`src/rtl/imm_decode_pipe.sv`:
```
// Two-stage decode-side immediate/target unit: S1 decodes format and immediate,
// S2 forms the PC-relative target and holds the outputs under valid/ready.
module imm_decode_pipe #(
  parameter int XLEN      = 32,
  parameter bit EN_ZICSR  = 1'b1,
  parameter bit EN_RV64OP = 1'b0
) (
  input  logic            i_clk,
  input  logic            i_rst_n,
  input  logic            i_flush,
  input  logic            i_valid,
  output logic            o_ready,
  input  logic [31:0]     i_inst,
  input  logic [XLEN-1:0] i_pc,
  output logic            o_valid,
  input  logic            i_ready,
  output logic [XLEN-1:0] o_immediate,
  output logic [XLEN-1:0] o_target,
  output logic [2:0]      o_fmt,
  output logic            o_illegal
);

  localparam logic [2:0] FMT_R    = 3'd0;
  localparam logic [2:0] FMT_I    = 3'd1;
  localparam logic [2:0] FMT_S    = 3'd2;
  localparam logic [2:0] FMT_B    = 3'd3;
  localparam logic [2:0] FMT_U    = 3'd4;
  localparam logic [2:0] FMT_J    = 3'd5;
  localparam logic [2:0] FMT_ZIMM = 3'd6;
  localparam logic [2:0] FMT_ILL  = 3'd7;

  localparam logic [6:0] OP_IMM    = 7'b0010011;
  localparam logic [6:0] OP_LOAD   = 7'b0000011;
  localparam logic [6:0] OP_JALR   = 7'b1100111;
  localparam logic [6:0] OP_STORE  = 7'b0100011;
  localparam logic [6:0] OP_BRANCH = 7'b1100011;
  localparam logic [6:0] OP_LUI    = 7'b0110111;
  localparam logic [6:0] OP_AUIPC  = 7'b0010111;
  localparam logic [6:0] OP_JAL    = 7'b1101111;
  localparam logic [6:0] OP_OP     = 7'b0110011;
  localparam logic [6:0] OP_SYSTEM = 7'b1110011;
  localparam logic [6:0] OP_IMM32  = 7'b0011011;

  localparam logic [XLEN-1:0] PC_STEP = {{(XLEN-3){1'b0}}, 3'd4};

  logic            s1_valid_q, s1_valid_d;
  logic [2:0]      s1_fmt_q, s1_fmt_d;
  logic [XLEN-1:0] s1_imm_q, s1_imm_d;
  logic [XLEN-1:0] s1_pc_q, s1_pc_d;
  logic            s1_rel_q, s1_rel_d;

  logic            s2_valid_q, s2_valid_d;
  logic [2:0]      fmt_q, fmt_d;
  logic [XLEN-1:0] imm_q, imm_d;
  logic [XLEN-1:0] target_q, target_d;
  logic            illegal_q, illegal_d;

  logic s1_move, retire, ready, accept;

  logic signed [11:0] raw_i, raw_s;
  logic signed [12:0] raw_b;
  logic signed [20:0] raw_j;
  logic signed [31:0] raw_u;
  logic [2:0]         dec_fmt;
  logic [XLEN-1:0]    dec_imm;
  logic               dec_rel;

  assign retire  = s2_valid_q & i_ready;
  assign s1_move = s1_valid_q & (~s2_valid_q | i_ready);
  assign ready   = ~s1_valid_q | s1_move;
  assign accept  = i_valid & ready;

  assign raw_i = i_inst[31:20];
  assign raw_s = {i_inst[31:25], i_inst[11:7]};
  assign raw_b = {i_inst[31], i_inst[7], i_inst[30:25], i_inst[11:8], 1'b0};
  assign raw_j = {i_inst[31], i_inst[19:12], i_inst[20], i_inst[30:21], 1'b0};
  assign raw_u = {i_inst[31:12], 12'b0};

  // dec_rel marks formats whose target is pc+imm rather than pc+4
  always_comb begin
    dec_fmt = FMT_R;
    dec_imm = '0;
    dec_rel = 1'b0;
    unique case (i_inst[6:0])
      OP_IMM, OP_LOAD, OP_JALR: begin
        dec_fmt = FMT_I;
        dec_imm = XLEN'(raw_i);
      end
      OP_STORE: begin
        dec_fmt = FMT_S;
        dec_imm = XLEN'(raw_s);
      end
      OP_BRANCH: begin
        dec_fmt = FMT_B;
        dec_imm = XLEN'(raw_b);
        dec_rel = 1'b1;
      end
      OP_LUI: begin
        dec_fmt = FMT_U;
        dec_imm = XLEN'(raw_u);
      end
      OP_AUIPC: begin
        dec_fmt = FMT_U;
        dec_imm = XLEN'(raw_u);
        dec_rel = 1'b1;
      end
      OP_JAL: begin
        dec_fmt = FMT_J;
        dec_imm = XLEN'(raw_j);
        dec_rel = 1'b1;
      end
      OP_OP: dec_fmt = FMT_R;
      OP_SYSTEM: begin
        if (EN_ZICSR && i_inst[14]) begin
          dec_fmt = FMT_ZIMM;
          dec_imm = XLEN'(i_inst[19:15]);
        end else begin
          dec_fmt = FMT_I;
          dec_imm = XLEN'(raw_i);
        end
      end
      OP_IMM32: begin
        if (EN_RV64OP && XLEN == 64) begin
          dec_fmt = FMT_I;
          dec_imm = XLEN'(raw_i);
        end else begin
          dec_fmt = FMT_ILL;
        end
      end
      default: dec_fmt = FMT_ILL;
    endcase
  end

  // Flush wins over any accept or transfer in the same cycle
  always_comb begin
    s1_valid_d = s1_valid_q;
    s1_fmt_d   = s1_fmt_q;
    s1_imm_d   = s1_imm_q;
    s1_pc_d    = s1_pc_q;
    s1_rel_d   = s1_rel_q;
    if (i_flush)      s1_valid_d = 1'b0;
    else if (accept)  s1_valid_d = 1'b1;
    else if (s1_move) s1_valid_d = 1'b0;
    if (accept) begin
      s1_fmt_d = dec_fmt;
      s1_imm_d = dec_imm;
      s1_pc_d  = i_pc;
      s1_rel_d = dec_rel;
    end
  end

  always_comb begin
    s2_valid_d = s2_valid_q;
    fmt_d      = fmt_q;
    imm_d      = imm_q;
    target_d   = target_q;
    illegal_d  = illegal_q;
    if (i_flush)      s2_valid_d = 1'b0;
    else if (s1_move) s2_valid_d = 1'b1;
    else if (retire)  s2_valid_d = 1'b0;
    if (s1_move) begin
      fmt_d     = s1_fmt_q;
      imm_d     = s1_imm_q;
      illegal_d = (s1_fmt_q == FMT_ILL);
      target_d  = s1_pc_q + (s1_rel_q ? s1_imm_q : PC_STEP);
    end
  end

  always_ff @(posedge i_clk or negedge i_rst_n) begin
    if (!i_rst_n) begin
      s1_valid_q <= 1'b0;
      s1_fmt_q   <= '0;
      s1_imm_q   <= '0;
      s1_pc_q    <= '0;
      s1_rel_q   <= 1'b0;
      s2_valid_q <= 1'b0;
      fmt_q      <= '0;
      imm_q      <= '0;
      target_q   <= '0;
      illegal_q  <= 1'b0;
    end else begin
      s1_valid_q <= s1_valid_d;
      s1_fmt_q   <= s1_fmt_d;
      s1_imm_q   <= s1_imm_d;
      s1_pc_q    <= s1_pc_d;
      s1_rel_q   <= s1_rel_d;
      s2_valid_q <= s2_valid_d;
      fmt_q      <= fmt_d;
      imm_q      <= imm_d;
      target_q   <= target_d;
      illegal_q  <= illegal_d;
    end
  end

  assign o_ready     = ready;
  assign o_valid     = s2_valid_q;
  assign o_immediate = imm_q;
  assign o_target    = target_q;
  assign o_fmt       = fmt_q;
  assign o_illegal   = illegal_q;

endmodule

```
`config.mk`:
```
export PLATFORM = asap7
export DESIGN_NAME = imm_decode_pipe
export DESIGN_NICKNAME = d
export VERILOG_FILES = /design/src/rtl/imm_decode_pipe.sv
export SDC_FILE = /design/constraint.sdc
export NUM_CORES = 1
export LEC_CHECK = 0
export BUFFER_PORTS_ARGS = -buffer_cell BUFx2_ASAP7_75t_R
export CORE_ASPECT_RATIO = 0.75
export CORE_MARGIN = 1.2
export CORE_UTILIZATION = 30
export CORNER = TC
export CTS_CLUSTER_DIAMETER = 30
export DETAILED_ROUTE_END_ITERATION = 8
export PLACE_DENSITY = 0.48
export RECOVER_POWER = 100
export REMOVE_ABC_BUFFERS = 1
export SKIP_CTS_REPAIR_TIMING = 1
export SLEW_MARGIN = 10
export SYNTH_ARGS = -nofsm -noshare
export SYNTH_HDL_FRONTEND = slang
export SYNTH_SLANG_ARGS = --single-unit
```
`constraint.sdc`:
```
# times in ps, capacitances in fF
create_clock -name i_clk -period 606 [get_ports i_clk]
set_input_delay 90.9 -clock i_clk [delete_from_list [all_inputs] [get_ports i_clk]]
set_output_delay 90.9 -clock i_clk [all_outputs]
set_load 10 [all_outputs]
```
## Word-level counts from Yosys, hierarchy flattened

Index checks and enable logic that the tools add are counted.

- Add/subtract/negate cells: 1
- Equal/unequal tests: 11
- Mux-type cells: 12
- Reduce and logical (&&, ||, !) cells: 5
- Bitwise gates (word level): 7

Operators with widths:

| operator | number |
|---|---|
| 32-bit case mux with 6 select lines | 1 |
| 32-bit 2-to-1 mux | 2 |
| 32-bit adder | 1 |
| 7-bit == test, second input constant | 4 |
| 7-bit by 6-bit == test with 1-bit output, second input constant | 3 |
| 3-bit case mux with 7 select lines | 1 |
| 7-bit by 5-bit == test with 1-bit output, second input constant | 2 |
| 7-bit by 2-bit == test with 1-bit output, second input constant | 1 |
| 1-bit 2-to-1 mux | 7 |
| 3-bit nonzero test | 2 |
| 3-bit OR reduction | 2 |
| 1-bit bitwise AND | 3 |
| 3-bit == test, second input constant | 1 |
| 3-bit 2-to-1 mux | 1 |
| 1-bit NOT | 2 |
| 1-bit bitwise OR | 2 |
| 2-bit OR reduction | 1 |

- Input bits: 69
- Flip-flop bits (word level): 138

## Depth between registers and ports, before layout

Gate-level depths: netlist of the first run.

- Word-level depth: 7
- Gate-level depth with buffers: 14
- Depth with buffers taken out: 11

## Worst setup path before layout of the first run

No wires, ideal clock.

- Path type: register to register
- Start point: reg s1_rel_q
- End point: reg target_q[26] (netlist: o_target[26])
- Path slack: 145.6 ps
- Data required time: 586.9 ps
- Clock period less this slack: 460.4 ps
- Stages on the path, launching flop included: 15
- Buffers on the path: 4
- Data arrival time: 441.3 ps
- Path through: DFFASRHQNx1 BUFx12f BUFx12f BUFx3 BUFx3 NOR2x1 FAx1 AO21x1 OA21x2 AOI211x1 AO21x1 OA211x2 AO221x1 XOR2x2 AO21x1

- Longest elaborated chain between the ends: 2

Ends and longest elaborated chain:

| item | RTL line | source |
|---|---|---|
| start: declaration | 50 | `logic s1_rel_q, s1_rel_d;` |
| start signal: assignment | 186 | `s1_rel_q <= s1_rel_d;` |
| 32-bit 2-to-1 mux | 165 | `target_d = s1_pc_q + (s1_rel_q ? s1_imm_q : PC_STEP);` |
| 32-bit adder | 165 |  |
| end signal: assignment | 190 | `target_q <= target_d;` |
| end: declaration | 55 | `logic [XLEN-1:0] target_q, target_d;` |

No other way between the ends.
A chain may end at the register's enable or synchronous reset.

## Worst setup path in the final report of the first run

- Start point: reg s1_rel_q
- End point: reg target_q[21] (netlist: o_target[21])

Same word-level chain as after synthesis.

==> results of run 1 <==
-- final cells by class --
| class | count | area, um^2 |
|---|---|---|
| well taps | 136 | 3.966 |
| inverters | 122 | 5.380 |
| clock inverters | 7 | 0.6124 |
| tie cells | 138 | 6.036 |
| repair buffers | 155 | 11.34 |
| fillers | 2255 | 292.5 |
| clock buffers | 25 | 6.721 |
| multi-input cells | 680 | 74.24 |
| flip-flops and latches | 138 | 52.31 |
-- layer usage --
| metal | GRT usage [%] | wire length, um | share of wire [%] | up-vias |
|---|---|---|---|---|
| M1 | - | - | - | 3751 |
| M2 | 19.97 | 1631 | 44 | 5847 |
| M3 | 14.74 | 1667 | 45 | 526 |
| M4 | 2.770 | 312 | 8.4 | 107 |
| M5 | 1.913 | 122 | 3.3 | 0 |
| M6 | 0 | 0 | 0 | 0 |
| M7 | 0 | 0 | 0 | - |
-- critical path: cells and delay by family, from the launching register on --
kind,cells,cell delay [ps]
compound gates,4,151
xor+xnor,1,35
buf+inv,1,70
flops,1,85
simple gates,3,100
-- placed cells by master (no fill, tap or decap), drive strengths merged, types with 25 or more instances in the layout --
master and count:
TIEHI 138, OA21 71, AND2 48, AO21 106, OR3 36, BUF 180
AND3 72, XNOR2 41, NOR2 74, XOR2 25, INV 129, DFFASRHQN 138
NAND2 47
-- state kept, by name (all words and copies together) (netlist names) --
| signal | flops |
|---|---|
| s1_valid_q | 1 |
| s1_imm_q | 32 |
| o_immediate | 32 |
| o_illegal | 1 |
| o_fmt | 3 |
| o_valid | 1 |
| s1_rel_q | 1 |
| o_target | 32 |
| s1_pc_q | 32 |
| s1_fmt_q | 3 |
-- final timing paths --
path	to	from
setup / recovery	o_target[21]$_DFFE_PN0P_	s1_rel_q$_DFFE_PN0P_
hold / removal	s1_valid_q$_DFFE_PN0P_	i_flush
min in group asynchronous	o_immediate[20]$_DFFE_PN0P_	i_rst_n
max in group asynchronous	s1_pc_q[29]$_DFFE_PN0P_	i_rst_n
hold reg to reg	o_illegal$_DFFE_PN0P_	o_illegal$_DFFE_PN0P_
setup reg to reg	o_target[21]$_DFFE_PN0P_	s1_rel_q$_DFFE_PN0P_
-- power groups by stage --
| stage | clock [mW] | sequential [mW] | combinational, mW |
|---|---|---|---|
| floorplan | 0 | 0.290 | 0.250 |
| global placement | 0 | 0.291 | 0.322 |
| detailed placement | 0 | 0.291 | 0.322 |
| CTS | 0.373 | 0.287 | 0.323 |
| global route | 0.384 | 0.290 | 0.333 |
| finish | 0.367 | 0.287 | 0.319 |
-- cell families (layout without fill, tap and decap cells) --
kind of cell    count (synthesis)  count (layout)  share of synthesized area, %
compound gates                283             283                         24.02
buf+inv                       189             309                         7.939
xor+xnor                       66              66                         7.812
other cells                     1             138                       0.03180
simple gates                  317             317                         20.78
fa+ha+maj                      14              14                         1.389
flops                         138             138                         38.03
==> metrics.md, run 1 <==
| Metric | Value |
|---|---|
| Status | finished, violations left |
| Violated checks | max-slew violations |
| RSZ-0062 raised after global routing | no |
| GRT Overall Usage | under 10% |
| TritonCTS buffer count | 17 |
| Die X | between 20 and 30 um |
| Leak | roughly 120 nW |
| Clock Power Share | around 38% |
| Cell Count, Final, Fillers Out | between 1,000 and 1,500 |
| Initial Util | slightly above 30% |
| Most used cell, CP | AO22x1 |
| Max VDD drop | 2.120 mV |
| Post-synth top area share | 38.03% |
| DR vias/cell | between 7 and 8 |
| Via count | 10,230 |
| Clock slew at reported path FFs | 13 ps |
| Post-DP Area | around 150 um^2 |
| Final Setup Violations | 0 |
| Synth Instances | 1,008 |
| Synth top area cells | DFFASRHQNx1, AO21x1, OA21x2 |
| Number of global-route vias before repair | about 9,000 |
| Hold path depth | 2 |
| I/O pin count | 139 |
| Cells after DPL | 1,369 |
| Syn Area/Cell | 0.1365 um^2 |
| Max frequency | 2.138 GHz |
| First-pass GRT wire length | ~5500 um |
| Hpwl dp | 2840 um |
| N_diodes | 0 |
| Switching share of power | 37.36% |
| Mapped Area | ~140 um^2 |
| Combinational share of power | between 30% and 40% |
| Async set-reset flop share out of synthesis | 100.0% |
| Share of cells above drive strength 1 | around a third |
| Worst EP required | 678 ps |
| Prevailing post-synth register cell | DFFASRHQNx1 |
| Sum Neg Setup Slack | 0 ps |
| Clk Latency, worst-skew pair | between 80 and 90 ps |
| Worst setup SP type | register |
| PortBufs | approximately 140 |
| Internal power | roughly 0.61 mW |
| Final nets | 1,322 |
| Die area | approximately 570 um^2 |
| Final period utilization | between 70% and 80% |
| H-tree levels | 4 |
| Power Density | between 6000 and 7000 nW/um^2 |
| Final WL | approximately 3700 um |
| Worst R2R Path Depth | 9 |
| Switching power total | around 0.36 mW |
| Yosys top cell by area | DFFASRHQNx1 |
| Hold/Removal Path Class | in2reg |
| Flop and latch count out of synthesis | ~140 |
| CTS Buffer Depth | 2 |
| Slowest-stage cell, CP | DFFASRHQNx1 |
| DRC | 0 |
| Max-cap check violation count | 0 |
| Crit. End Element | register |
| P&R area growth vs syn | 16.77% |
| Actual slew at the worst max-slew pin | 355.5 ps |
| Slew Limit Fails | between 50 and 60 |
| Core Util, Final | between 30% and 40% |
| Worst hold slack | 16.94 ps |
| CP arrival | ~540 ps |
| DR WL/cell | 2.665 um |
| Final Power | 0.9731 mW |
| Root Driver | BUFx8 |
| CP cell instances | BUFx2 > NOR2x1 > XNOR2x1 > AO31x2 > AO22x1 > AO22x1 > OA211x2 > OR4x1 > AND3x2 |
| Pre-CTS setup slack | 174.3 ps |
| Tmin final | around 470 ps |
| DIE HEIGHT | ~21 um |
| Register area share after synthesis | a little under two fifths |
| Critical Path Fanout Max | 22 |
| Final Skew | roughly 8.8 ps |
| Largest net degree at the start of global routing | 66 |
| Critical setup path kind | reg2reg |
| Worst setup margin | approximately 140 ps |
| Most frequent cell after synthesis | DFFASRHQNx1 |
| DRT Pass-1 Iters | 4 |
| Initial DRC Count | between 200 and 250 |
| Sequential cell fraction of total power | between 20% and 30% |
| Clock sink count | approximately 140 |
| Top post-synthesis cells by count | DFFASRHQNx1, INVx1, AO21x1 |
| GPL Wtd Cong | between 0.5 and 0.6 |
| Yosys Warn Count | 1 |
| Cell variety after synth | 43 |
| Row count | 68 |
| FF-to-FF setup slack | 138 ps |
| CTS tree | done |
| Detail Route Antenna Nets | 0 |
| Final Instance Area | 160.6 um^2 |
| Placeable Area | 453.1 um^2 |
| Slowest stage delay, CP | around 85 ps |
| Hold Vio Cnt, Final | 0 |
| Worst slew margin | -11.08% |
| Total gr overflow | 0 |
No activity file was read; power rests on OpenSTA's default activity.
==> run 2: changes to the inputs <==
--- a/config.mk
+++ b/config.mk
@@ -12,7 +12,7 @@
 export CORNER = TC
 export CTS_CLUSTER_DIAMETER = 30
 export DETAILED_ROUTE_END_ITERATION = 8
-export PLACE_DENSITY = 0.48
+export PLACE_DENSITY = 0.49
 export RECOVER_POWER = 100
 export REMOVE_ABC_BUFFERS = 1
 export SKIP_CTS_REPAIR_TIMING = 1
==> constraint.sdc (replaced) <==
# times in ps, capacitances in fF
create_clock -name i_clk -period 380 [get_ports i_clk]
set_input_delay 57 -clock i_clk [delete_from_list [all_inputs] [get_ports i_clk]]
set_output_delay 57 -clock i_clk [all_outputs]
set_load 10 [all_outputs]
==> run 2 against run 1 <==
The flow finishes with violations (negative setup slack). Routed wire length up 3.8%. Fmax grew 21%. Clock skew fell by 1.1 ps. Non-clock buffer count up 126. First-iteration DRC count up 21%. Via count grew 6.3%. Clock power increased by 53%. Final area is 7.9% higher. Sequential power rose by 56%. Global-route usage is 0.14 points higher. Hold slack worse by 14 ps. Power is 63% higher.
==> metrics.md, run 2 (synthesis results as in run 1) <==
| Metric | Value |
|---|---|
| Status | finished, violations left |
| Violated checks | negative setup slack |
| CTS Buffer Depth | 2 (unchanged) |
| I/O pin count | 139 (unchanged) |
| Final WL | 3876 um (+3.8%) |
| Initial DRC Count | 245 (+21%) |
| Max-cap check violation count | 0 (unchanged) |
| GRT Overall Usage | 8.168% (+0.14 points) |
| N_diodes | 0 (unchanged) |
| Worst setup margin | -8.093 ps (-146.4 ps) |
| Hold EP | s1_imm_q[16]$_DFFE_PN0P_ |
| First-pass GRT wire length | 5644 um (+1.8%) |
| Core Util, Final | 38.26% (+2.8 points) |
| Combinational share of power | 36.2% (+3.4 points) |
| Sequential cell fraction of total power | 28.4% (-1.1 points) |
| Number of global-route vias before repair | 9,590 (+4.0%) |
| Register area | 52.31 um^2 (unchanged) |
| Switching share of power | 38.97% (+1.6 points) |
| Clock Power Share | 35.4% (-2.3 points) |
| PortBufs | 138 (unchanged) |
| Initial Util | 30.36% (unchanged) |
| Clk Latency, worst-skew pair | 82 ps (about the same) |
| Die X | 27.12 um (unchanged) |
| Critical Path Fanout Max | 9 (-59%) |
| Share of cells above drive strength 1 | 41.12% (+7.0 points) |
| DIE HEIGHT | 20.94 um (unchanged) |
| Final Skew | 7.671 ps (-1.093 ps) |
| Crit. End Element | register |
| Reg-to-reg endpoint | o_target[27]$_DFFE_PN0P_ |
| Max frequency | 2.577 GHz (+21%) |
| FF-to-FF setup slack | -8 ps (-146 ps) |
| Cells after DPL | 1,471 (+7.5%) |
| Slew Limit Fails | 0 (-100%) |
| DR WL/cell | 2.538 um (-4.7%) |
| Commonest non-fill, non-tap cell in the layout | BUFx2 |
| Total gr overflow | 0 (unchanged) |
| Tmin final | 388.1 ps (-79.56 ps) |
| Placeable Area | 453.1 um^2 (unchanged) |
| CTS tree | done |
| TritonCTS buffer count | 17 (unchanged) |
| Critical setup path kind | reg2reg |
| H-tree levels | 4 (unchanged) |
| Hpwl dp | 3037 um (+6.9%) |
| CP arrival | 459 ps (-81 ps) |
| Switching power total | 0.6165 mW (+70%) |
| Hold path startpoint | i_inst[16] |
| Power Density | 9126 nW/um^2 (+51%) |
| FILL cells | 2,331 (+3.4%) |
| Worst setup SP type | register |
| Hold/Removal Path Class | in2reg |
| Final Setup Violations | 6 (+6) |
| Detail Route Antenna Nets | 0 (unchanged) |
| GPL Wtd Cong | 0.5825 (+2.3%) |
| Root Driver | BUFx8 |
| DRC | 0 (unchanged) |
| Most frequent cells in the layout | BUFx2, DFFASRHQNx1, TIEHIx1 |
| Origin of the critical flop-to-flop path | s1_rel_q$_DFFE_PN0P_ |
| Via count | 10,880 (+6.3%) |
| Row count | 68 (unchanged) |
| Leak | 133.5 nW (+15%) |
| DRT Pass-1 Iters | 4 (unchanged) |
| Multi-input gate area | 74.74 um^2 (+0.67%) |
| Internal power | 0.9653 mW (+58%) |
| Clock sink count | 138 (unchanged) |
| Final nets | 1,448 (+9.5%) |
| Clock slew at reported path FFs | 16 ps (+3 ps) |
| Largest net degree at the start of global routing | 46 (-30%) |
| Actual slew at the worst max-slew pin | 239.4 ps (-116.0 ps) |
| Hold Vio Cnt, Final | 0 (unchanged) |
| DR vias/cell | 7.124 (-2.4%) |
| P&R area growth vs syn | 26.02% |
| Worst R2R Path Depth | 10 (+1) |
| Die area | 568.1 um^2 (unchanged) |
| RSZ-0062 raised after global routing | yes |
| Final period utilization | 102.1% (+25 points) |
| Hold path depth | 3 (+1) |
| Worst slew margin | 25.17% (+36 points) |
| Worst EP required | 450 ps (-227 ps) |
| Cell Count, Final, Fillers Out | 1,527 (+9.0%) |
| Max VDD drop | 3.845 mV (+81%) |
-- run 2: cell types whose count changed in the layout (fill, tap and decap cells not counted), sizes merged --
cell and delta:
CKINVDC +5, BUF +120, INV +1
-- run 2: layout make-up --
cell class / instances / share of cell area (%)
tie cells: 138 / 3.482
well taps: 136 / 2.288
flip-flops and latches: 138 / 30.18
multi-input cells: 680 / 43.12
clock buffers: 19 / 3.221
clock inverters: 13 / 1.245
repair buffers: 281 / 13.22
inverters: 122 / 3.247
-- run 2: per-stage QoR --
stage	total power, mW	instance area, um^2	setup TNS, ps	setup slack, ps	hold slack (ps)
4_1_cts	1.584	170.8	-105.0	-15.54	-19.52
5_1_grt	1.632	173.3	-124.7	-14.63	0.2988
3_3_place_gp	1.021	163.1	-18.02	-5.508	57.31
2_1_floorplan	0.8615	138.0	-17904	-243.5	35.84
6_report	1.582	173.3	-23.92	-8.093	2.735
3_5_place_dp	1.022	163.1	-36.80	-8.479	57.94
-- run 2: how the worst max path moves through the flow --
| stage | startpoint | endpoint | slack [ps] | cells past startpoint |
|---|---|---|---|---|
| 2_1_floorplan | s1_rel_q$_DFFE_PN0P_ | o_target[26]$_DFFE_PN0P_ | -243 | 11 |
| 3_3_place_gp | s1_rel_q$_DFFE_PN0P_ | o_target[20]$_DFFE_PN0P_ | -6 | 11 |
| 3_5_place_dp | s1_pc_q[0]$_DFFE_PN0P_ | o_target[20]$_DFFE_PN0P_ | -8 | 11 |
| 4_1_cts | s1_pc_q[0]$_DFFE_PN0P_ | o_target[20]$_DFFE_PN0P_ | -16 | 11 |
| 5_1_grt | s1_rel_q$_DFFE_PN0P_ | o_target[27]$_DFFE_PN0P_ | -15 | 10 |
| 6_report | s1_rel_q$_DFFE_PN0P_ | o_target[27]$_DFFE_PN0P_ | -8 | 10 |
-- run 2: power groups by stage --
stage	Clock, mW	Combinational (mW)	Sequential, mW
final	0.561	0.572	0.449
after global routing	0.583	0.596	0.453
after CTS	0.567	0.568	0.449
after detailed placement	0	0.567	0.456
after global placement	0	0.566	0.455
after floorplan	0	0.399	0.462
-- run 2: worst max-delay path: stages, from the launching register on --
cell and delay (ps):
DFFASRHQNx1 63, BUFx6f 26, BUFx3 33, NOR2x1 24
XNOR2x1 37, AND2x2 31, AND3x2 22, AND3x1 20
OA211x2 42, OR4x1 39, OA211x2 36
-- run 2: layer usage --
layer | share of wire, % | vias to the layer above | global-route usage [%] | routed length [um]
M1 | - | 4005 | - | -
M2 | 44 | 6210 | 20.25 | 1703
M3 | 45 | 549 | 15.07 | 1746
M4 | 7.6 | 115 | 2.682 | 294
M5 | 3.4 | 0 | 2.063 | 132
M6 | 0 | 0 | 0 | 0
M7 | 0 | - | 0 | 0
==> run 3: changes to the inputs <==
--- a/config.mk
+++ b/config.mk
@@ -5,6 +5,7 @@
 export SDC_FILE = /design/constraint.sdc
 export NUM_CORES = 1
 export LEC_CHECK = 0
+export ABC_AREA = 1
 export BUFFER_PORTS_ARGS = -buffer_cell BUFx2_ASAP7_75t_R
 export CORE_ASPECT_RATIO = 0.75
 export CORE_MARGIN = 1.2
==> run 3 against run 2 <==
The run now ends clean. Routed wire length decreased by 4.2%. Die area increased by 5.2%. Via count decreased by 2.1%. Synthesized cell count grew 14%. Area after synthesis increased by 5.7%. Fmax grew 2.5%. Setup slack gained 9.4 ps. Sequential share of layout area shrank 1.4 points. Global-route usage shrank 0.52 points. Power decreased by 3.2%. Combinational power fell by 7.2%. Critical path type unchanged. Critical endpoint is now o_target[29]$_DFFE_PN0P_. Largest power group is now clock. Highest routed layer unchanged.
==> metrics.md, run 3 <==
| Metric | Value |
|---|---|
| Status | complete, no violations |
| Power Density | 8415 nW/um^2 (-7.8%) |
| Max VDD drop | 3.994 mV (+3.9%) |
| Hold/Removal Path Class | in2reg |
| Syn Area/Cell | 0.1266 um^2 (-7.2%) |
| Worst setup margin | 1.323 ps (+9.416 ps) |
| Root Driver | BUFx8 |
| Leak | 136.0 nW (+1.9%) |
| M4 wire len | 259 um (-12%) |
| Cells after DPL | 1,642 (+12%) |
| Prevailing post-synth register cell | DFFASRHQNx1 |
| Detail Route Antenna Nets | 0 (unchanged) |
| Synth top area cells | DFFASRHQNx1, NOR2x1, XOR2x2 |
| P&R area growth vs syn | 25.09% |
| Adder-cell share of the synthesized area | 0.1404% (-1.2 points) |
| TritonCTS buffer count | 17 (unchanged) |
| Via count | 10,650 (-2.1%) |
| Slew Limit Fails | 0 (unchanged) |
| Clk Latency, worst-skew pair | 81 ps (about the same) |
| Worst setup SP type | register |
| FF-to-FF setup slack | 1 ps (+9 ps) |
| N_diodes | 0 (unchanged) |
| Most frequent cell after synthesis | INVx1 |
| Final Setup Violations | 0 (-6) |
| Reg-to-reg endpoint | o_target[29]$_DFFE_PN0P_ |
| Synth Instances | 1,149 (+14%) |
| Yosys Warn Count | 1 (unchanged) |
| Final period utilization | 99.65% (-2.5 points) |
| CP cell instances | BUFx24 > NOR2x1 > BUFx3 > XOR2x2 > NAND2x1 > NOR2x1 > INVx1 > NOR2x1 > NAND2x1 > AOI21x1 > NOR3x1 > OAI21x1 > NAND2x1 |
| PortBufs | 138 (unchanged) |
| Most frequent cells in the layout | INVx1, BUFx2, NOR2x1 |
| DRT Pass-1 Iters | 4 (unchanged) |
| Mapped Area | 145.4 um^2 (+5.7%) |
| Post-synth top area share | 35.97% (-2.1 points) |
| Total gr overflow | 0 (unchanged) |
| Clock sink count | 138 (unchanged) |
| M2 WL | 1724 um (+1.2%) |
| Origin of the critical flop-to-flop path | s1_rel_q$_DFFE_PN0P_ |
| Worst R2R Path Depth | 13 (+3) |
| DR WL M3 | 1653 um (-5.3%) |
| H-tree levels | 4 (unchanged) |
| Tmin final | 378.7 ps (-9.416 ps) |
| Share of cells above drive strength 1 | 29.87% (-11 points) |
| Max-cap check violation count | 0 (unchanged) |
| Row count | 70 (+2.9%) |
| Die area | 597.3 um^2 (+5.2%) |
| Core Util, Final | 37.93% (-0.33 points) |
| Simple-Gate Fraction of Synth Area | 23.86% (+3.1 points) |
| Final Power | 1.531 mW (-3.2%) |
| Hpwl dp | 3047 um (+0.34%) |
| Largest family of logic cells by synthesized area | simple AND/OR/NAND/NOR gates |
| Critical Path Fanout Max | 18 (+9) |
| First-pass GRT wire length | 5596 um (-0.85%) |
| Flop and latch count out of synthesis | 138 (unchanged) |
| DR WL/cell | 2.163 um (-15%) |
| Pre-CTS setup slack | 1.338 ps (+9.817 ps) |
| Cell Count, Final, Fillers Out | 1,716 (+12%) |
| Final Skew | 7.072 ps (-0.5988 ps) |
| Crit. End Element | register |
| GRT Overall Usage | 7.648% (-0.52 points) |
| Die X | 27.82 um (+2.6%) |
| Cell variety after synth | 36 (-16%) |
| CTS Buffer Depth | 2 (unchanged) |
| Critical setup path kind | reg2reg |
| Max frequency | 2.641 GHz (+2.5%) |
| Final nets | 1,597 (+10%) |
| DR vias/cell | 6.207 (-13%) |
| I/O pin count | 139 (unchanged) |
| Number of cells on the critical path | 13 (+3) |
| Hold EP | s1_imm_q[0]$_DFFE_PN0P_ |
| Final WL | 3712 um (-4.2%) |
| Hold path startpoint | i_inst[20] |
| Actual slew at the worst max-slew pin | 285.5 ps (+46.02 ps) |
| Async set-reset flop share out of synthesis | 100.0% (unchanged) |
| Placeable Area | 479.7 um^2 (+5.9%) |
| Worst EP required | 438 ps (-12 ps) |
| Commonest non-fill, non-tap cell in the layout | INVx1 |
| Top post-synthesis cells by count | INVx1, NOR2x1, DFFASRHQNx1 |
| DRC | 0 (unchanged) |
| Area share of xor/xnor cells in the synthesized design | 7.850% (+0.037 points) |
| Buffers and inverters on the worst path | 3 (+1) |
| Clock slew at reported path FFs | 13 ps (-3 ps) |
| Initial Util | 30.32% (-0.039 points) |
| Worst hold slack | 7.447 ps (+4.712 ps) |
| DIE HEIGHT | 21.47 um (+2.5%) |
| CP top delay family | simple AND/OR/NAND/NOR gates |
| Largest net degree at the start of global routing | 58 (+26%) |
| Post-synthesis compound-gate area fraction | 22.95% (-1.1 points) |
| Number of global-route vias before repair | 9,818 (+2.4%) |
| Hold Vio Cnt, Final | 0 (unchanged) |
| Initial DRC Count | 201 (-18%) |
| Register area share after synthesis | 35.97% (-2.1 points) |
| GPL Wtd Cong | 0.5669 (-2.7%) |
| Slowest stage delay, CP | 73 ps (+11 ps) |
| Worst slew margin | 10.79% (-14 points) |
| RSZ-0062 raised after global routing | yes |
| CP arrival | 437 ps (-22 ps) |
| CTS tree | done |
| Hold path depth | 3 (unchanged) |
| Slowest-stage cell, CP | DFFASRHQNx1 |
| Yosys top cell by area | DFFASRHQNx1 |
-- run 3: changes by cell type after synthesis, sizes merged, moves of 32 or more --
cell / delta
XOR2: +44
NAND2: +78
INV: +108
OA21: -43
AOI21: +76
BUF: -32
XNOR2: -39
NOR2: +126
OAI21: +59
AND3: -67
-- run 3: metrics by stage --
| stage | instance area (um^2) | setup TNS (ps) |
|---|---|---|
| after global routing | 181.9 | -123.0 |
| final | 181.9 | 0 |
| after CTS | 178.3 | -4.843 |
| after global placement | 170.8 | 0 |
| after detailed placement | 170.8 | 0 |
| after floorplan | 148.2 | -30940 |
-- run 3: tightest hold or removal path, stage by stage --
cell and delay (ps):
BUFx2 20, NAND2x1 14, AOI22x1 10
-- run 3: power by group --
part	switching (mW)	internal, mW	leakage [nW]
Combinational	0.345	0.186	102
Sequential	0.0384	0.389	22.9
Clock	0.216	0.357	10.8
-- run 3: layout make-up --
cell class	instances	area, um^2
Fill cell	2469	297.8
Multi-Input combinational cell	745	80.06
Sequential cell	138	52.31
Timing Repair Buffer	257	20.66
Inverter	230	10.18
Clock buffer	22	6.197
Tie cell	138	6.036
Tap cell	176	5.132
Clock inverter	10	1.356
-- run 3: logic make-up (layout without fill, tap and decap cells) --
logic type,count (synthesis),after routing
and+or+nand+nor,365,365
AOI/OAI and AO/OA,308,308
buffers and inverters,265,519
DFF,138,138
xor gates and xnor gates,71,71
adders and majority gates,1,1
other,1,138
-- run 3: routing by layer --
| metal | GRT usage, % | share of wire, % | vias up |
|---|---|---|---|
| M2 | 19.86 | 46 | 5943 |
| M4 | 2.678 | 7.0 | 96 |
| M3 | 13.67 | 45 | 431 |
| M6 | 0 | 0 | 0 |
| M7 | 0 | 0 | - |
| M1 | - | - | 4182 |
| M5 | 1.351 | 2.0 | 0 |
-- run 3: how the worst max path moves through the flow --
stage                          from                  endpoint  slack, ps
2_1_floorplan   o_valid$_DFFE_PN0P_     o_illegal$_DFFE_PN0P_       -478
3_3_place_gp   s1_rel_q$_DFFE_PN0P_  o_target[19]$_DFFE_PN0P_          2
3_5_place_dp   s1_rel_q$_DFFE_PN0P_  o_target[19]$_DFFE_PN0P_          1
4_1_cts        s1_rel_q$_DFFE_PN0P_  o_target[19]$_DFFE_PN0P_         -4
5_1_grt        s1_rel_q$_DFFE_PN0P_  o_target[19]$_DFFE_PN0P_        -12
6_report       s1_rel_q$_DFFE_PN0P_  o_target[29]$_DFFE_PN0P_          1
